The PDK used here is ASAP7 with modified .lib files: the timing, capacitance and power values were changed, while the .lef, .gds and wire RC files are unchanged. All results below are for the modified .lib, and differ from what the original PDK gives.

===== src/rtl/inv_buf_pipe.sv =====
// inv_buf_pipe: elastic, back-pressurable data conditioner.
//
// Samples of WIDTH bits enter through a valid/ready handshake. Each accepted
// sample is transformed on entry (pass, invert, masked invert, bit-reverse)
// and carried through DEPTH register stages. Bubbles collapse and order is
// strictly FIFO. The last stage drives the output handshake.
//
// Ports:
//   clock      - single system clock, rising edge
//   reset      - synchronous, active-high reset
//   in_valid   - producer has a sample
//   in_ready   - sample is accepted this cycle (0 while reset is high)
//   in_data    - sample
//   in_mode    - 00 pass, 01 invert, 10 invert where in_mask=1, 11 bit-reverse
//   in_mask    - mask used by mode 10
//   out_valid  - last stage holds an item
//   out_ready  - consumer takes the item this cycle
//   out_data   - item in the last stage
//   occupancy  - number of items in flight
module inv_buf_pipe #(
  parameter int WIDTH = 8,
  parameter int DEPTH = 4,
  parameter int CW    = $clog2(DEPTH + 1)
) (
  input  logic             clock,
  input  logic             reset,
  input  logic             in_valid,
  output logic             in_ready,
  input  logic [WIDTH-1:0] in_data,
  input  logic [1:0]       in_mode,
  input  logic [WIDTH-1:0] in_mask,
  output logic             out_valid,
  input  logic             out_ready,
  output logic [WIDTH-1:0] out_data,
  output logic [CW-1:0]    occupancy
);

  // Entry transform applied to each accepted sample.
  function automatic logic [WIDTH-1:0] xform(input logic [WIDTH-1:0] d,
                                             input logic [1:0]       m,
                                             input logic [WIDTH-1:0] mk);
    logic [WIDTH-1:0] r;
    r = d;
    case (m)
      2'b00: r = d;
      2'b01: r = ~d;
      2'b10: r = d ^ mk;
      2'b11: begin
        for (int i = 0; i < WIDTH; i++) begin
          r[i] = d[WIDTH-1-i];
        end
      end
      default: r = d;
    endcase
    return r;
  endfunction

  logic [DEPTH-1:0] valid_q, valid_d;
  logic [WIDTH-1:0] data_q [DEPTH];
  logic [WIDTH-1:0] data_d [DEPTH];
  logic [CW-1:0]    occ_q, occ_d;
  logic [DEPTH-1:0] adv;
  logic             space;
  logic             accept;
  logic             fire;
  logic             in_ready_s;

  // Stage advance: a stage moves when some stage downstream of it is empty
  // or the consumer is taking the last item (the recursive rule unrolled).
  always_comb begin
    space = out_ready;
    adv   = '0;
    for (int i = DEPTH - 1; i >= 0; i--) begin
      adv[i] = valid_q[i] && space;
      space  = space || !valid_q[i];
    end
  end

  // Handshake decode; in_ready is a combinational path from out_ready.
  always_comb begin
    in_ready_s = !reset && (!valid_q[0] || adv[0]);
    accept     = in_valid && in_ready_s;
    fire       = adv[DEPTH-1];
  end

  // Next-state for stage valid bits, stage data and occupancy.
  always_comb begin
    valid_d = valid_q;
    data_d  = data_q;
    if (accept) begin
      valid_d[0] = 1'b1;
      data_d[0]  = xform(in_data, in_mode, in_mask);
    end else if (adv[0]) begin
      valid_d[0] = 1'b0;
    end else begin
      valid_d[0] = valid_q[0];
    end
    for (int i = 1; i < DEPTH; i++) begin
      if (adv[i-1]) begin
        valid_d[i] = 1'b1;
        data_d[i]  = data_q[i-1];
      end else if (adv[i]) begin
        valid_d[i] = 1'b0;
      end else begin
        valid_d[i] = valid_q[i];
      end
    end
    // Simultaneous accept and fire cancel out.
    occ_d = occ_q + CW'(accept) - CW'(fire);
  end

  // State registers with synchronous reset discarding all in-flight items.
  always_ff @(posedge clock) begin
    if (reset) begin
      valid_q <= '0;
      occ_q   <= '0;
      for (int i = 0; i < DEPTH; i++) begin
        data_q[i] <= '0;
      end
    end else begin
      valid_q <= valid_d;
      occ_q   <= occ_d;
      for (int i = 0; i < DEPTH; i++) begin
        data_q[i] <= data_d[i];
      end
    end
  end

  assign in_ready  = in_ready_s;
  assign out_valid = valid_q[DEPTH-1];
  assign out_data  = data_q[DEPTH-1];
  assign occupancy = occ_q;

endmodule


===== config.mk =====
export PLATFORM = asap7
export DESIGN_NAME = inv_buf_pipe
export DESIGN_NICKNAME = d
export VERILOG_FILES = /design/src/rtl/inv_buf_pipe.sv
export SDC_FILE = /design/constraint.sdc
export NUM_CORES = 1
export LEC_CHECK = 0
export BUFFER_PORTS_ARGS = -buffer_cell BUFx4_ASAP7_75t_R
export CELL_PAD_IN_SITES_DETAIL_PLACEMENT = 1
export CELL_PAD_IN_SITES_GLOBAL_PLACEMENT = 2
export CORE_MARGIN = 0.75
export CORE_UTILIZATION = 40
export CORNER = TC
export CTS_CLUSTER_DIAMETER = 10
export CTS_CLUSTER_SIZE = 28
export DETAILED_ROUTE_END_ITERATION = 10
export GPL_ROUTABILITY_DRIVEN = 1
export PLACE_DENSITY = 0.91
export SYNTH_ARGS = -nofsm -noshare
export SYNTH_HDL_FRONTEND = slang
export SYNTH_SLANG_ARGS = --single-unit
export TC_NLDM_LIB_FILES = /design/modified/asap7sc7p5t_AO_RVT_TT_nldm_211120.lib /design/modified/asap7sc7p5t_INVBUF_RVT_TT_nldm_220122.lib /design/modified/asap7sc7p5t_OA_RVT_TT_nldm_211120.lib /design/modified/asap7sc7p5t_SIMPLE_RVT_TT_nldm_211120.lib /design/modified/asap7sc7p5t_SEQ_RVT_TT_nldm_220123.lib

===== constraint.sdc =====
# times in ps, capacitances in fF
create_clock -name clock -period 700 [get_ports clock]
set_input_delay 70 -clock clock [delete_from_list [all_inputs] [get_ports clock]]
set_output_delay 70 -clock clock [all_outputs]
set_load 1 [all_outputs]

===== asap7_excerpts/config.mk =====
# Excerpt of asap7/config.mk
# A value set with ?= is a default, which the design's own settings replace.
export DONT_USE_CELLS          = *x1p*_ASAP7* *xp*_ASAP7*
export DONT_USE_CELLS          += SDF* ICG*
export MIN_ROUTING_LAYER       ?= M2
export MIN_CLK_ROUTING_LAYER   ?= M4
export MAX_ROUTING_LAYER       ?= M7

===== asap7_excerpts/tech.lef =====
# Excerpt of asap7/lef/asap7_tech_1x_201209.lef
LAYER M2
  TYPE ROUTING ;
  DIRECTION HORIZONTAL ;
  WIDTH 0.018 ;
  PITCH 0.045 0.036 ;
END M2
LAYER M3
  TYPE ROUTING ;
  DIRECTION VERTICAL ;
  PITCH 0.036 ;
  WIDTH 0.018 ;
END M3
LAYER M4
  TYPE ROUTING ;
  DIRECTION HORIZONTAL ;
  PITCH 0.048 ;
  WIDTH 0.024 ;
END M4
LAYER M5
  TYPE ROUTING ;
  DIRECTION VERTICAL ;
  PITCH 0.048 ;
  WIDTH 0.024 ;
END M5
LAYER M6
  TYPE ROUTING ;
  DIRECTION HORIZONTAL ;
  PITCH 0.064 ;
  WIDTH 0.032 ;
END M6
LAYER M7
  TYPE ROUTING ;
  DIRECTION VERTICAL ;
  PITCH 0.064 ;
  WIDTH 0.032 ;
  TYPE ROUTING ;
  DIRECTION VERTICAL ;
END M7
# Excerpt of asap7/lef/asap7sc7p5t_28_R_1x_220121a.lef
SITE asap7sc7p5t
  CLASS CORE ;
  SIZE 0.054 BY 0.270 ;
END asap7sc7p5t

===== asap7_excerpts/setRC.tcl =====
# Excerpt of asap7/setRC.tcl
# Resistance in kohm and capacitance in fF, per um of wire. Final timing uses extracted values instead.
set_layer_rc -layer M2 -resistance 4.62311E-02 -capacitance 1.84542E-01
set_layer_rc -layer M3 -resistance 3.63251E-02 -capacitance 1.53955E-01
set_layer_rc -layer M4 -resistance 2.03083E-02 -capacitance 1.89434E-01
set_layer_rc -layer M5 -resistance 1.93005E-02 -capacitance 1.71593E-01
set_layer_rc -layer M6 -resistance 1.18619E-02 -capacitance 1.76146E-01
set_layer_rc -layer M7 -resistance 1.25311E-02 -capacitance 1.47030E-01
set_wire_rc -signal -resistance 3.23151E-02 -capacitance 1.73323E-01
set_wire_rc -clock -resistance 5.13971E-02 -capacitance 1.44549E-01

===== asap7_excerpts/modified/cells.lib =====
/* modified .lib (not the original values) */
/* An excerpt, not the whole library; the values are the modified ones that the flow read. It holds,
   for a selection of cell families, the type with the most total area after synthesis of run 1. It
   also covers part of the worst setup path after layout of run 1. Delay tables are given for some
   arcs of that path, cut to the rows and columns near its slews and loads. Of an arc's conditions,
   only those that set its delay on the path are kept. The other tables are samples, cut to their
   first index points. Units and nominal conditions, the same in each file, are given once.
   Everything else is left out. */
/* /design/modified/asap7sc7p5t_AO_RVT_TT_nldm_211120.lib (modified) */
library (asap7sc7p5t_AO_RVT_TT_nldm_211120) {
  delay_model : table_lookup;
  capacitive_load_unit (1,ff);
  leakage_power_unit : "1pW";
  time_unit : "1ps";
  voltage_unit : "1V";
  input_threshold_pct_fall : 50;
  input_threshold_pct_rise : 50;
  nom_voltage : 0.7;
  output_threshold_pct_fall : 50;
  output_threshold_pct_rise : 50;
  slew_lower_threshold_pct_fall : 10;
  slew_lower_threshold_pct_rise : 10;
  slew_upper_threshold_pct_fall : 90;
  slew_upper_threshold_pct_rise : 90;
  lu_table_template (delay_template_7x7_x1) {
    variable_1 : input_net_transition;
    variable_2 : total_output_net_capacitance;
  }
  cell (AOI21x1_ASAP7_75t_R) {
    area : 0.11664;
    leakage_power () {
      value : 67.2883;
    }
    pin (Y) {
      direction : output;
      function : "(!A1 * !B) + (!A2 * !B)";
      timing () {
        related_pin : "A1";
        timing_sense : negative_unate;
        timing_type : combinational;
        cell_rise (delay_template_7x7_x1) {
          index_1 ("5, 10, 20");
          index_2 ("0.36, 0.72, 1.44");
          values ( \
            "10.9379, 12.9834, 16.9139", \
            "12.6075, 14.6336, 18.5875", \
            "15.0986, 17.5376, 21.9316" \
          );
        }
      }
    }
    pin (A1) {
      direction : input;
      capacitance : 1.13477;
      rise_capacitance : 1.12081;
      fall_capacitance : 1.13477;
    }
    pin (A2) {
      direction : input;
      capacitance : 0.982555;
      rise_capacitance : 0.982555;
      fall_capacitance : 0.981714;
    }
    pin (B) {
      direction : input;
      capacitance : 1.15706;
      rise_capacitance : 1.15706;
      fall_capacitance : 1.15505;
    }
  }
}
/* /design/modified/asap7sc7p5t_INVBUF_RVT_TT_nldm_220122.lib (modified) */
library (asap7sc7p5t_INVBUF_RVT_TT_nldm_211120) {
  lu_table_template (delay_template_7x7_x1) {
    variable_1 : input_net_transition;
    variable_2 : total_output_net_capacitance;
  }
  cell (BUFx2_ASAP7_75t_R) {
    area : 0.0729;
    leakage_power () {
      value : 102.319;
    }
    pin (Y) {
      direction : output;
      function : "A";
      timing () {
        related_pin : "A";
        timing_sense : positive_unate;
        timing_type : combinational;
        cell_rise (delay_template_7x7_x1) {
          index_1 ("5, 10");
          index_2 ("1.44, 2.88");
          values ( \
            "13.5399, 16.1908", \
            "14.9612, 17.5564" \
          );
        }
      }
    }
    pin (A) {
      direction : input;
      capacitance : 0.502222;
      rise_capacitance : 0.502222;
      fall_capacitance : 0.502176;
    }
  }
  cell (INVx1_ASAP7_75t_R) {
    area : 0.04374;
    leakage_power () {
      value : 32.23;
    }
    pin (Y) {
      direction : output;
      function : "!A";
      timing () {
        related_pin : "A";
        timing_sense : negative_unate;
        timing_type : combinational;
        cell_rise (delay_template_7x7_x1) {
          index_1 ("5, 10");
          index_2 ("0.72, 1.44, 2.88");
          values ( \
            "6.21643, 8.85712, 14.018", \
            "7.82942, 10.4543, 15.5816" \
          );
        }
      }
    }
    pin (A) {
      direction : input;
      capacitance : 0.762511;
      rise_capacitance : 0.762511;
      fall_capacitance : 0.762166;
    }
  }
}
/* /design/modified/asap7sc7p5t_OA_RVT_TT_nldm_211120.lib (modified) */
library (asap7sc7p5t_OA_RVT_TT_nldm_211120) {
  lu_table_template (delay_template_7x7_x1) {
    variable_1 : input_net_transition;
    variable_2 : total_output_net_capacitance;
  }
  power_lut_template (power_template_7x7_x1) {
    variable_1 : input_transition_time;
    variable_2 : total_output_net_capacitance;
  }
  cell (OA211x2_ASAP7_75t_R) {
    area : 0.11664;
    leakage_power () {
      value : 90.3142;
    }
    pin (Y) {
      direction : output;
      function : "(A1 * B * C) + (A2 * B * C)";
      timing () {
        related_pin : "B";
        timing_sense : positive_unate;
        timing_type : combinational;
        when : "(A1 * A2 * C)";
        cell_fall (delay_template_7x7_x1) {
          index_1 ("20, 40, 80");
          index_2 ("1.44, 2.88");
          values ( \
            "51.7752, 56.9651", \
            "61.5689, 66.6902", \
            "79.5383, 84.8016" \
          );
        }
      }
      internal_power () {
        related_pin : "C";
        when : "(!A1 * A2 * B)";
        rise_power (power_template_7x7_x1) {
          index_1 ("5, 10");
          index_2 ("1.44, 2.88, 5.76");
          values ( \
            "0.246309, 0.254399, 0.264736", \
            "0.243729, 0.252002, 0.263049" \
          );
        }
      }
    }
    pin (A1) {
      direction : input;
      capacitance : 0.517378;
      rise_capacitance : 0.51211;
      fall_capacitance : 0.517378;
    }
    pin (A2) {
      direction : input;
      capacitance : 0.547922;
      rise_capacitance : 0.54765;
      fall_capacitance : 0.547922;
    }
    pin (B) {
      direction : input;
      capacitance : 0.417441;
      rise_capacitance : 0.417441;
      fall_capacitance : 0.410802;
    }
    pin (C) {
      direction : input;
      capacitance : 0.428721;
      rise_capacitance : 0.428721;
      fall_capacitance : 0.419607;
    }
  }
}
/* /design/modified/asap7sc7p5t_SIMPLE_RVT_TT_nldm_211120.lib (modified) */
library (asap7sc7p5t_SIMPLE_RVT_TT_nldm_211120) {
  lu_table_template (delay_template_7x7_x1) {
    variable_1 : input_net_transition;
    variable_2 : total_output_net_capacitance;
  }
  power_lut_template (power_template_7x7_x1) {
    variable_1 : input_transition_time;
    variable_2 : total_output_net_capacitance;
  }
  cell (AND3x1_ASAP7_75t_R) {
    area : 0.08748;
    leakage_power () {
      value : 83.6308;
    }
    pin (Y) {
      direction : output;
      function : "(A * B * C)";
      timing () {
        related_pin : "A";
        timing_sense : positive_unate;
        timing_type : combinational;
        cell_rise (delay_template_7x7_x1) {
          index_1 ("5, 10");
          index_2 ("0.72, 1.44");
          values ( \
            "18.8368, 22.0896", \
            "19.9511, 23.2447" \
          );
        }
      }
    }
    pin (A) {
      direction : input;
      capacitance : 0.748989;
      rise_capacitance : 0.74816;
      fall_capacitance : 0.748989;
    }
    pin (B) {
      direction : input;
      capacitance : 0.702329;
      rise_capacitance : 0.702329;
      fall_capacitance : 0.687198;
    }
    pin (C) {
      direction : input;
      capacitance : 0.701408;
      rise_capacitance : 0.701408;
      fall_capacitance : 0.684882;
    }
  }
  cell (NAND2x1_ASAP7_75t_R) {
    area : 0.08748;
    leakage_power () {
      value : 45.6178;
    }
    pin (Y) {
      direction : output;
      function : "(!A) + (!B)";
      timing () {
        related_pin : "B";
        timing_sense : negative_unate;
        timing_type : combinational;
        cell_fall (delay_template_7x7_x1) {
          index_1 ("80, 160, 320");
          index_2 ("0.72, 1.44");
          values ( \
            "19.0175, 25.4516", \
            "22.9315, 31.6785", \
            "25.7073, 37.7846" \
          );
        }
      }
      internal_power () {
        related_pin : "B";
        rise_power (power_template_7x7_x1) {
          index_1 ("5, 10, 20");
          index_2 ("0.72, 1.44");
          values ( \
            "0.234613, 0.243946", \
            "0.225383, 0.232695", \
            "0.216252, 0.221816" \
          );
        }
      }
    }
    pin (A) {
      direction : input;
      capacitance : 1.13871;
      rise_capacitance : 1.13871;
      fall_capacitance : 1.09707;
    }
    pin (B) {
      direction : input;
      capacitance : 1.13888;
      rise_capacitance : 1.13717;
      fall_capacitance : 1.13888;
    }
  }
  cell (NOR2x1_ASAP7_75t_R) {
    area : 0.08748;
    leakage_power () {
      value : 50.8789;
    }
    pin (Y) {
      direction : output;
      function : "(!A * !B)";
    }
    pin (A) {
      direction : input;
      capacitance : 1.19162;
      rise_capacitance : 1.14685;
      fall_capacitance : 1.19162;
    }
    pin (B) {
      direction : input;
      capacitance : 1.21044;
      rise_capacitance : 1.21044;
      fall_capacitance : 1.2075;
    }
  }
  cell (NOR2x2_ASAP7_75t_R) {
    area : 0.1458;
    pin (Y) {
      direction : output;
      function : "(!A * !B)";
      timing () {
        related_pin : "B";
        timing_sense : negative_unate;
        timing_type : combinational;
        cell_rise (delay_template_7x7_x1) {
          index_1 ("20, 40");
          index_2 ("1.44, 2.88, 5.76");
          values ( \
            "13.9196, 17.9312, 24.4022", \
            "17.7214, 22.9552, 31.3029" \
          );
        }
      }
    }
    pin (A) {
      direction : input;
      capacitance : 2.29764;
      rise_capacitance : 2.21654;
      fall_capacitance : 2.29764;
    }
    pin (B) {
      direction : input;
      capacitance : 2.44049;
      rise_capacitance : 2.44049;
      fall_capacitance : 2.43179;
    }
  }
  cell (OR3x1_ASAP7_75t_R) {
    area : 0.08748;
    leakage_power () {
      value : 89.8957;
    }
    pin (Y) {
      direction : output;
      function : "(A) + (B) + (C)";
      timing () {
        related_pin : "C";
        timing_sense : positive_unate;
        timing_type : combinational;
        cell_rise (delay_template_7x7_x1) {
          index_1 ("10, 20");
          index_2 ("5.76, 11.52, 23.04");
          values ( \
            "33.2364, 53.9439, 95.2561", \
            "36.0573, 56.7845, 98.1089" \
          );
        }
      }
    }
    pin (A) {
      direction : input;
      capacitance : 0.745301;
      rise_capacitance : 0.745301;
      fall_capacitance : 0.742659;
    }
    pin (B) {
      direction : input;
      capacitance : 0.696858;
      rise_capacitance : 0.682596;
      fall_capacitance : 0.696858;
    }
    pin (C) {
      direction : input;
      capacitance : 0.697218;
      rise_capacitance : 0.681626;
      fall_capacitance : 0.697218;
    }
  }
  cell (XOR2x2_ASAP7_75t_R) {
    area : 0.16038;
    leakage_power () {
      value : 129.219;
    }
    pin (Y) {
      direction : output;
      function : "(A * !B) + (!A * B)";
      timing () {
        related_pin : "A";
        timing_sense : positive_unate;
        timing_type : combinational;
        when : "!B";
        cell_rise (delay_template_7x7_x1) {
          index_1 ("5, 10");
          index_2 ("1.44, 2.88");
          values ( \
            "30.2365, 35.3645", \
            "31.8199, 36.9444" \
          );
        }
      }
    }
    pin (A) {
      direction : input;
      capacitance : 1.08659;
      rise_capacitance : 0.990193;
      fall_capacitance : 1.08659;
    }
    pin (B) {
      direction : input;
      capacitance : 1.147;
      rise_capacitance : 1.147;
      fall_capacitance : 1.13792;
    }
  }
}
/* /design/modified/asap7sc7p5t_SEQ_RVT_TT_nldm_220123.lib (modified) */
library (asap7sc7p5t_SEQ_RVT_TT_nldm_220123) {
  lu_table_template (delay_template_7x7) {
    variable_1 : input_net_transition;
    variable_2 : total_output_net_capacitance;
  }
  power_lut_template (passive_power_template_7x1) {
    variable_1 : input_transition_time;
  }
  cell (DFFHQNx1_ASAP7_75t_R) {
    area : 0.2916;
    leakage_power () {
      value : 204.466;
    }
    pin (QN) {
      direction : output;
      function : "IQN";
      timing () {
        related_pin : "CLK";
        timing_sense : non_unate;
        timing_type : rising_edge;
        cell_fall (delay_template_7x7) {
          index_1 ("20, 40, 80");
          index_2 ("5.76, 11.52");
          values ( \
            "76.3841, 97.0178", \
            "82.014, 102.663", \
            "89.7627, 110.403" \
          );
        }
      }
    }
    pin (CLK) {
      direction : input;
      capacitance : 0.441504;
      rise_capacitance : 0.441254;
      fall_capacitance : 0.441504;
      internal_power () {
        when : "(!D * !QN)";
        fall_power (passive_power_template_7x1) {
          index_1 ("5, 10");
          values ( \
            "0.768942, 0.764343" \
          );
        }
      }
    }
    pin (D) {
      direction : input;
      capacitance : 0.519704;
      rise_capacitance : 0.519704;
      fall_capacitance : 0.516807;
    }
    ff (IQN,IQNN) {
      clocked_on : "CLK";
      next_state : "!D";
    }
  }
}

Results with the modified .lib:
[Use of the excerpt's cells after synthesis of run 1]
Instances and area
  DFFHQNx1: number 39, area of all instances 11.372 µm²
  OA211x2: number 40, area of all instances 4.666 µm²
  NAND2x1: number 32, area of all instances 2.799 µm²
  BUFx2: number 19, area of all instances 1.385 µm²
  XOR2x2: number 8, area of all instances 1.283 µm²
  INVx1: number 26, area of all instances 1.137 µm²
  OR3x1: number 12, area of all instances 1.050 µm²
  NOR2x1: number 10, area of all instances 0.875 µm²
  AND3x1: number 8, area of all instances 0.700 µm²
  AOI21x1: number 3, area of all instances 0.350 µm²
  NOR2x2: number 1, area of all instances 0.146 µm²
  types not in the excerpt (16): number 34, area of all instances 4.097 µm²
  total: number 232, area of all instances 29.860 µm²

[Cell delays on the worst setup path of the routed design of run 1]
Loads are pin plus wire capacitance. Wire resistance can move a delay away from a plain table lookup.
Launch
  path kind: register to register
  launch clock arrival: 40.1 ps
Arcs
  DFFHQNx1: arc CLK -> QN, edge in and out rise -> fall, input wire delay 0.0 ps, input slew 26.9 ps, fanout 8, load 6.70 fF, cell delay 81.1 ps
  OR4x2: arc A -> Y, edge in and out fall -> fall, input wire delay 1.2 ps, input slew 61.5 ps, fanout 3, load 4.51 fF, cell delay 58.1 ps
  NOR2x2: arc B -> Y, edge in and out fall -> rise, input wire delay 0.2 ps, input slew 27.2 ps, fanout 2, load 1.52 fF, cell delay 15.5 ps
  OR3x1: arc C -> Y, edge in and out rise -> rise, input wire delay 0.2 ps, input slew 19.7 ps, fanout 16, load 14.73 fF, cell delay 67.2 ps
  NAND2x1: arc B -> Y, edge in and out rise -> fall, input wire delay 1.1 ps, input slew 126.3 ps, fanout 1, load 0.62 fF, cell delay 20.2 ps
  OA211x2: arc B -> Y, edge in and out fall -> fall, input wire delay 0.1 ps, input slew 29.3 ps, fanout 1, load 0.63 fF, cell delay 53.4 ps
End of the path
  arrival: 338.4 ps
  data required time: 735.6 ps
  slack: 397.1 ps

Results with the modified .lib:
==> run summary, run 1 <==
final wirelength -> 405 um
Post-CTS Setup Inserts -> 0
status -> completed
Post-CTS Hold Buffers -> 0
maximum VDD drop -> 1.34 mV
LEAKAGE -> 20.7 nW
number of port buffers -> 34
Hold WS -> 46.5 ps
Worst-Margin Slew -> 172 ps
register area share after synthesis -> 0.381
CTS Root Cell -> BUFx2
Setup Slack @ Placement -> 386 ps
Congestion Overflow GR -> 0
area taken by multi-input logic gates -> 15.0 um2
Post-CTS Resized -> 0
first-pass GRT wire length -> 746 um
Post-Syn Area per Cell -> 0.129 um2
Finished Layout Cells -> 311
fill count -> 457
Area Overhead vs Synth -> 12.1%
Synth Cell Area -> 29.9 um2
Initial Utilization -> 0.416
Tcrit/Tclk final -> 0.433
CTS H-tree lvls -> 2
width of the die -> 10.1 um
CTS tree -> built
Final GP Congestion -> 0.500
crit path DAT -> 338 ps
Worst-path clk slew -> 27 ps
Yosys reg bits -> 39
Clock Skew -> 3.79 ps
HPWL after detailed placement -> 306 um
DRT Pass-1 Iters -> 3
Die Span Y -> 10.1 um
Vias/cell -> 5.74
largest net degree at the start of global routing -> 36
setup_tns -> 0 ps
Clock power frac -> 0.206
CORE AREA -> 71.9 um2
Top Metal Used -> M5
placed cells -> 303
Sequential Power Share -> 0.600
dominant cell type by area after synthesis -> DFFHQNx1
CP max FO -> 16
die area -> 103 um2
WL per Instance -> 1.30 um
power per cell area -> 4840 nW/um2
Final Hold Fails -> 0
Worst EP required -> 736 ps
total power -> 0.162 mW
Num CTS Buffers -> 5
Worst-Skew Late Latency -> 40 ps
critical path class -> reg -> reg
vias in the first global route -> 1843
RSZ-0062 raised after global routing -> no
Final #Nets -> 270
# IOs -> 35
# rows -> 31
Total GRT Usage -> 0.0548
syn nets -> 254
fin crit period -> 303 ps
R2R Setup Slk -> 397 ps
Switching Fraction -> 0.220
WL M2 -> 179 um
Max Slew Vio Count -> 0
layout cell share with drive strength beyond 1 -> 0.418
Post-Synthesis Cells -> 232
CP Capture Type -> register
synth top area cells -> DFFHQNx1 38%, OA211x2 16%, NAND2x1 9.4%
count of cell types in the netlist -> 27
CTS sink count -> 39
Final setup viols -> 0
vias -> 1785
Logic pwr share -> 0.194
Setup WS post-layout -> 397 ps
drt first-iter violations -> 79
Peak Freq -> 3300 MHz
top cell type's share of synthesized area -> 0.381
Slew headroom -> 0.464
M4 WL -> 23 um
Reg area -> 11.4 um2
class of the worst hold path -> in -> reg
DR DRC count -> 0
CTS max path bufs -> 2
Worst setup SP type -> register
P_sw -> 0.0357 mW
Antenna Cells -> 0
wire length on M3 -> 189 um
Final ANT Viol Nets -> 0
maxcap violations -> 0
P_int -> 0.126 mW
synth warn -> 1
[stage by stage]
| step | area [um2] | util |
|---|---|---|
| after floorplan | 29.9 | - |
| after global placement | 32.9 | 0.457 |
| after detailed placement | 32.9 | 0.457 |
| after CTS | 33.5 | 0.466 |
| after global routing | 33.5 | 0.466 |
| final | 33.5 | 0.466 |
[registers in the layout, indices dropped and copies added (netlist names)]
| register | flops |
|---|---|
| data_q | 24 |
| occupancy | 3 |
| out_data | 8 |
| valid_q | 4 |
[power by group through the flow]
stage               combinational [mW]  clock (mW)  sequential [mW]
floorplan                       0.0261           0            0.101
global placement                0.0314           0            0.101
detailed placement              0.0317           0            0.101
CTS                             0.0318      0.0341           0.0973
global route                    0.0333      0.0358           0.0975
finish                          0.0315      0.0334           0.0972
[Yosys cell counts, drive strengths merged]
master	n
OA211	40
DFFHQN	39
NAND2	34
INV	27
BUF	25
OR3	12
NOR2	11
OAI21	9
AND3	8
XOR2	8
AND2	4
OA21	4
AOI21	3
OR4	2
XNOR2	2
AND5	1
AO21	1
NOR3	1
OR5	1
[cell families (layout without fill, tap and decap cells)]
kind of cell           after synthesis  in the layout  share of synthesized area
AO/OA/AOI/OAI                       57             57                      0.220
buffers and inverters               52             69                      0.117
AND/OR/NAND/NOR                     74             74                      0.229
XOR/XNOR                            10             10                     0.0542
flip-flops                          39             39                      0.381
[per-layer routing]
layer | vias up | GRT usage
M7 | - | 0
M4 | 14 | 0.0223
M2 | 909 | 0.122
M3 | 60 | 0.104
M6 | 0 | 0
M5 | 0 | 0.0191
M1 | 802 | -
[final cells by class]
| type | count | share of cell area |
|---|---|---|
| tap | 62 | 0.0540 |
| clock buffer | 6 | 0.0144 |
| multi-input combinational | 141 | 0.448 |
| timing repair buffer | 34 | 0.104 |
| clock inverter | 2 | 0.00348 |
| inverter | 27 | 0.0366 |
| sequential | 39 | 0.340 |
[cells in the final DEF (no fill, tap or decap)]
master	n
NOR2x1	10
NAND2x1	32
OR4x1	1
NOR3x1	1
OAI21x1	9
OA21x2	4
XOR2x2	8
BUFx4	34
OR4x2	1
INVx2	2
OA211x2	40
AOI21x1	3
XNOR2x1	1
BUFx2	5
BUFx4f	1
AND2x2	4
AND3x1	8
DFFHQNx1	39
NAND2x2	2
INVx1	26
OR5x1	1
AND5x1	1
AO21x1	1
INVx4	1
XNOR2x2	1
OR3x1	12
NOR2x2	1
[critical path, stage by stage, from the launching register on]
cell and delay [ps]:
DFFHQNx1 81, OR4x2 58, NOR2x2 15, OR3x1 67, NAND2x1 20, OA211x2 53
[path summary, 6_finish.rpt]
check	end	startpoint	cells after the start
min	valid_q[3]	reset	2
min reg2reg	valid_q[2]	valid_q[1]	1
max reg2reg	data_q[24]	valid_q[3]	5
max	data_q[24]	valid_q[3]	5
Power figures use the tool's default switching activity.
==> run 2: changes to the inputs <==
--- a/config.mk
+++ b/config.mk
@@ -9,13 +9,13 @@
 export CELL_PAD_IN_SITES_DETAIL_PLACEMENT = 1
 export CELL_PAD_IN_SITES_GLOBAL_PLACEMENT = 2
 export CORE_MARGIN = 0.75
-export CORE_UTILIZATION = 40
+export CORE_UTILIZATION = 33
 export CORNER = TC
 export CTS_CLUSTER_DIAMETER = 10
 export CTS_CLUSTER_SIZE = 28
 export DETAILED_ROUTE_END_ITERATION = 10
 export GPL_ROUTABILITY_DRIVEN = 1
-export PLACE_DENSITY = 0.91
+export PLACE_DENSITY = 0.81
 export SYNTH_ARGS = -nofsm -noshare
 export SYNTH_HDL_FRONTEND = slang
 export SYNTH_SLANG_ARGS = --single-unit
==> constraint.sdc (replaced) <==
# times in ps, capacitances in fF
create_clock -name clock -period 260 [get_ports clock]
set_input_delay 26 -clock clock [delete_from_list [all_inputs] [get_ports clock]]
set_output_delay 26 -clock clock [all_outputs]
set_load 1 [all_outputs]
Results with the modified .lib:
==> run 2 against run 1 <==
Net effect:
- final cell count increased by 5.5%
- highest routed layer unchanged
- count of clock-buffer cells in the layout unchanged
- critical path depth increased by 1
- register-to-register slack got worse by 390 ps
- largest cell class unchanged
- cell area increased by 4.3%
- critical endpoint is now occupancy[1]
- sequential share of layout area decreased by 1.4 points
==> run summary, run 2 (synthesis results as in run 1) <==
status -> completed
Antenna Cells -> 0 (unchanged)
power per cell area -> 13900 nW/um2 (+190%)
cell count along the critical path -> 6 (+1)
first-pass GRT wire length -> 733 um (-1.7%)
Final ANT Viol Nets -> 0 (unchanged)
WL per Instance -> 1.25 um (-4.0%)
Worst-Skew Late Latency -> 41 ps (about the same)
Biggest register -> data_q
hold_sp -> reset
worst r2r dst -> occupancy[1]
most common library cell in the layout ignoring fill and taps -> OA211x2
CTS tree -> built
Setup WS post-layout -> 8.61 ps (-389 ps)
Worst Hold Depth -> 3 (+1)
CTS sink count -> 39 (unchanged)
die area -> 121 um2 (+18%)
Hold WS -> 12.6 ps (-33.9 ps)
R2R Setup Slk -> 9 ps (-389 ps)
CP max FO -> 5 (-11)
Worst setup SP type -> register
Slew headroom -> 0.803 (+0.340)
CP Capture Type -> register
slowest stage delay, CP -> 71 ps (-10 ps)
vias -> 1798 (+0.73%)
# rows -> 35 (+13%)
hold endpoint -> valid_q[1]
Max Slew Vio Count -> 0 (unchanged)
layout cell share with drive strength beyond 1 -> 0.438 (+0.0203)
CP bufs+invs -> 2 (+2)
max reg flops -> 24 (unchanged)
RSZ-0062 raised after global routing -> no
# IOs -> 35 (unchanged)
FF-to-FF Start -> valid_q[3]
width of the die -> 11.0 um (+8.6%)
Tcrit/Tclk final -> 0.967 (+0.534)
Worst-path clk slew -> 30 ps (+3 ps)
crit path DAT -> 282 ps (-56 ps)
Final Hold Fails -> 0 (unchanged)
CORE AREA -> 89.8 um2 (+25%)
Setup Slack @ Placement -> 13.0 ps (-373 ps)
Final #Nets -> 279 (+3.3%)
reg2reg path depth -> 6 (+1)
CTS H-tree lvls -> 2 (unchanged)
Peak Freq -> 3980 MHz (+20%)
maximum VDD drop -> 4.68 mV (+250%)
CTS max path bufs -> 2 (unchanged)
class of the worst hold path -> in -> reg
Initial Utilization -> 0.332 (-0.0830)
Worst-Margin Slew -> 63.0 ps (-109 ps)
Num CTS Buffers -> 5 (unchanged)
number of port buffers -> 34 (unchanged)
drt first-iter violations -> 67 (-15%)
maxcap violations -> 0 (unchanged)
Area Overhead vs Synth -> 16.9%
Congestion Overflow GR -> 0 (unchanged)
final wirelength -> 410 um (+1.2%)
most frequent cells in the layout -> 40 x OA211x2, 39 x DFFHQNx1, 34 x BUFx4, 32 x NAND2x1, 26 x INVx1
Worst EP required -> 291 ps (-445 ps)
setup_tns -> 0 ps (unchanged)
delay-heaviest family, CP -> compound AO/OA/AOI/OAI gates
Final GP Congestion -> 0.507 (+1.3%)
Clock Skew -> 3.66 ps (-0.131 ps)
Die Span Y -> 11.0 um (+8.6%)
Post-CTS Resized -> 0 (unchanged)
DRT Pass-1 Iters -> 4 (+1)
slowest stage cell, crit path -> DFFHQNx1
HPWL after detailed placement -> 308 um (+0.88%)
LEAKAGE -> 22.2 nW (+7.3%)
CTS Root Cell -> BUFx2
Total GRT Usage -> 0.0446 (-0.0102)
critical path class -> reg -> reg
fin crit period -> 251 ps (-51.5 ps)
Final setup viols -> 0 (unchanged)
Vias/cell -> 5.48 (-4.5%)
CP Cell Sequence -> BUFx3 > INVx1 > AO21x1 > OA21x2 > XNOR2x1 > AND2x2
largest net degree at the start of global routing -> 36 (unchanged)
vias in the first global route -> 1746 (-5.3%)
total power -> 0.486 mW (+200%)
DR DRC count -> 0 (unchanged)
[run 2: layer usage]
metal	routed length [um]	track usage
M2	196	0.109
M3	178	0.0765
M4	25	0.0192
M5	10	0.0151
M6	0	0
M7	0	0
[run 2: worst max-delay path by stage]
stage          startpoint      endpoint  slack, ps
6_report       valid_q[3]  occupancy[1]          9
3_3_place_gp   valid_q[2]  occupancy[2]         17
3_5_place_dp   valid_q[2]  occupancy[2]         13
2_1_floorplan  valid_q[0]  occupancy[1]          9
5_1_grt        valid_q[3]  occupancy[1]          1
4_1_cts        valid_q[3]  occupancy[1]          8
[run 2: power by group]
group / switching (mW) / leakage (nW) / internal, mW
registers: 0.00722 / 7.76 / 0.254
clock network: 0.0616 / 0.906 / 0.0755
logic: 0.0346 / 13.5 / 0.0538
total: 0.103 / 22.2 / 0.383
[run 2: through the flow]
step                       util  instance area, um2  instances
final                     0.389                34.9        328
after global routing      0.389                34.9        328
after CTS                 0.389                34.9        328
after detailed placement  0.377                33.9        319
after global placement    0.377                33.9        319
after floorplan               -                29.9        232
[run 2: worst register-to-register path, delay by kind of cell (launching register included)]
family          cells  stage delay, ps
xor+xnor            1              31
flops               1              71
simple gates        1              20
buf+inv             2              38
compound gates      2              82
[run 2: repair_timing]
| action | in CTS | in global routing |
|---|---|---|
| hold buffers | 1 | 0 |
| setup buffers | 0 | 0 |
| endpoints found under the setup margin | 0 | 0 |
| endpoints found under the hold margin | 1 | 0 |
[run 2: final cells by class]
cell class	count	area, um2
Fill cell	546	54.9
Inverter	27	1.22
Clock inverter	2	0.160
Clock buffer	6	0.802
Timing Repair Buffer	43	4.30
Multi-Input combinational cell	141	15.0
Tap cell	70	2.04
Sequential cell	39	11.4
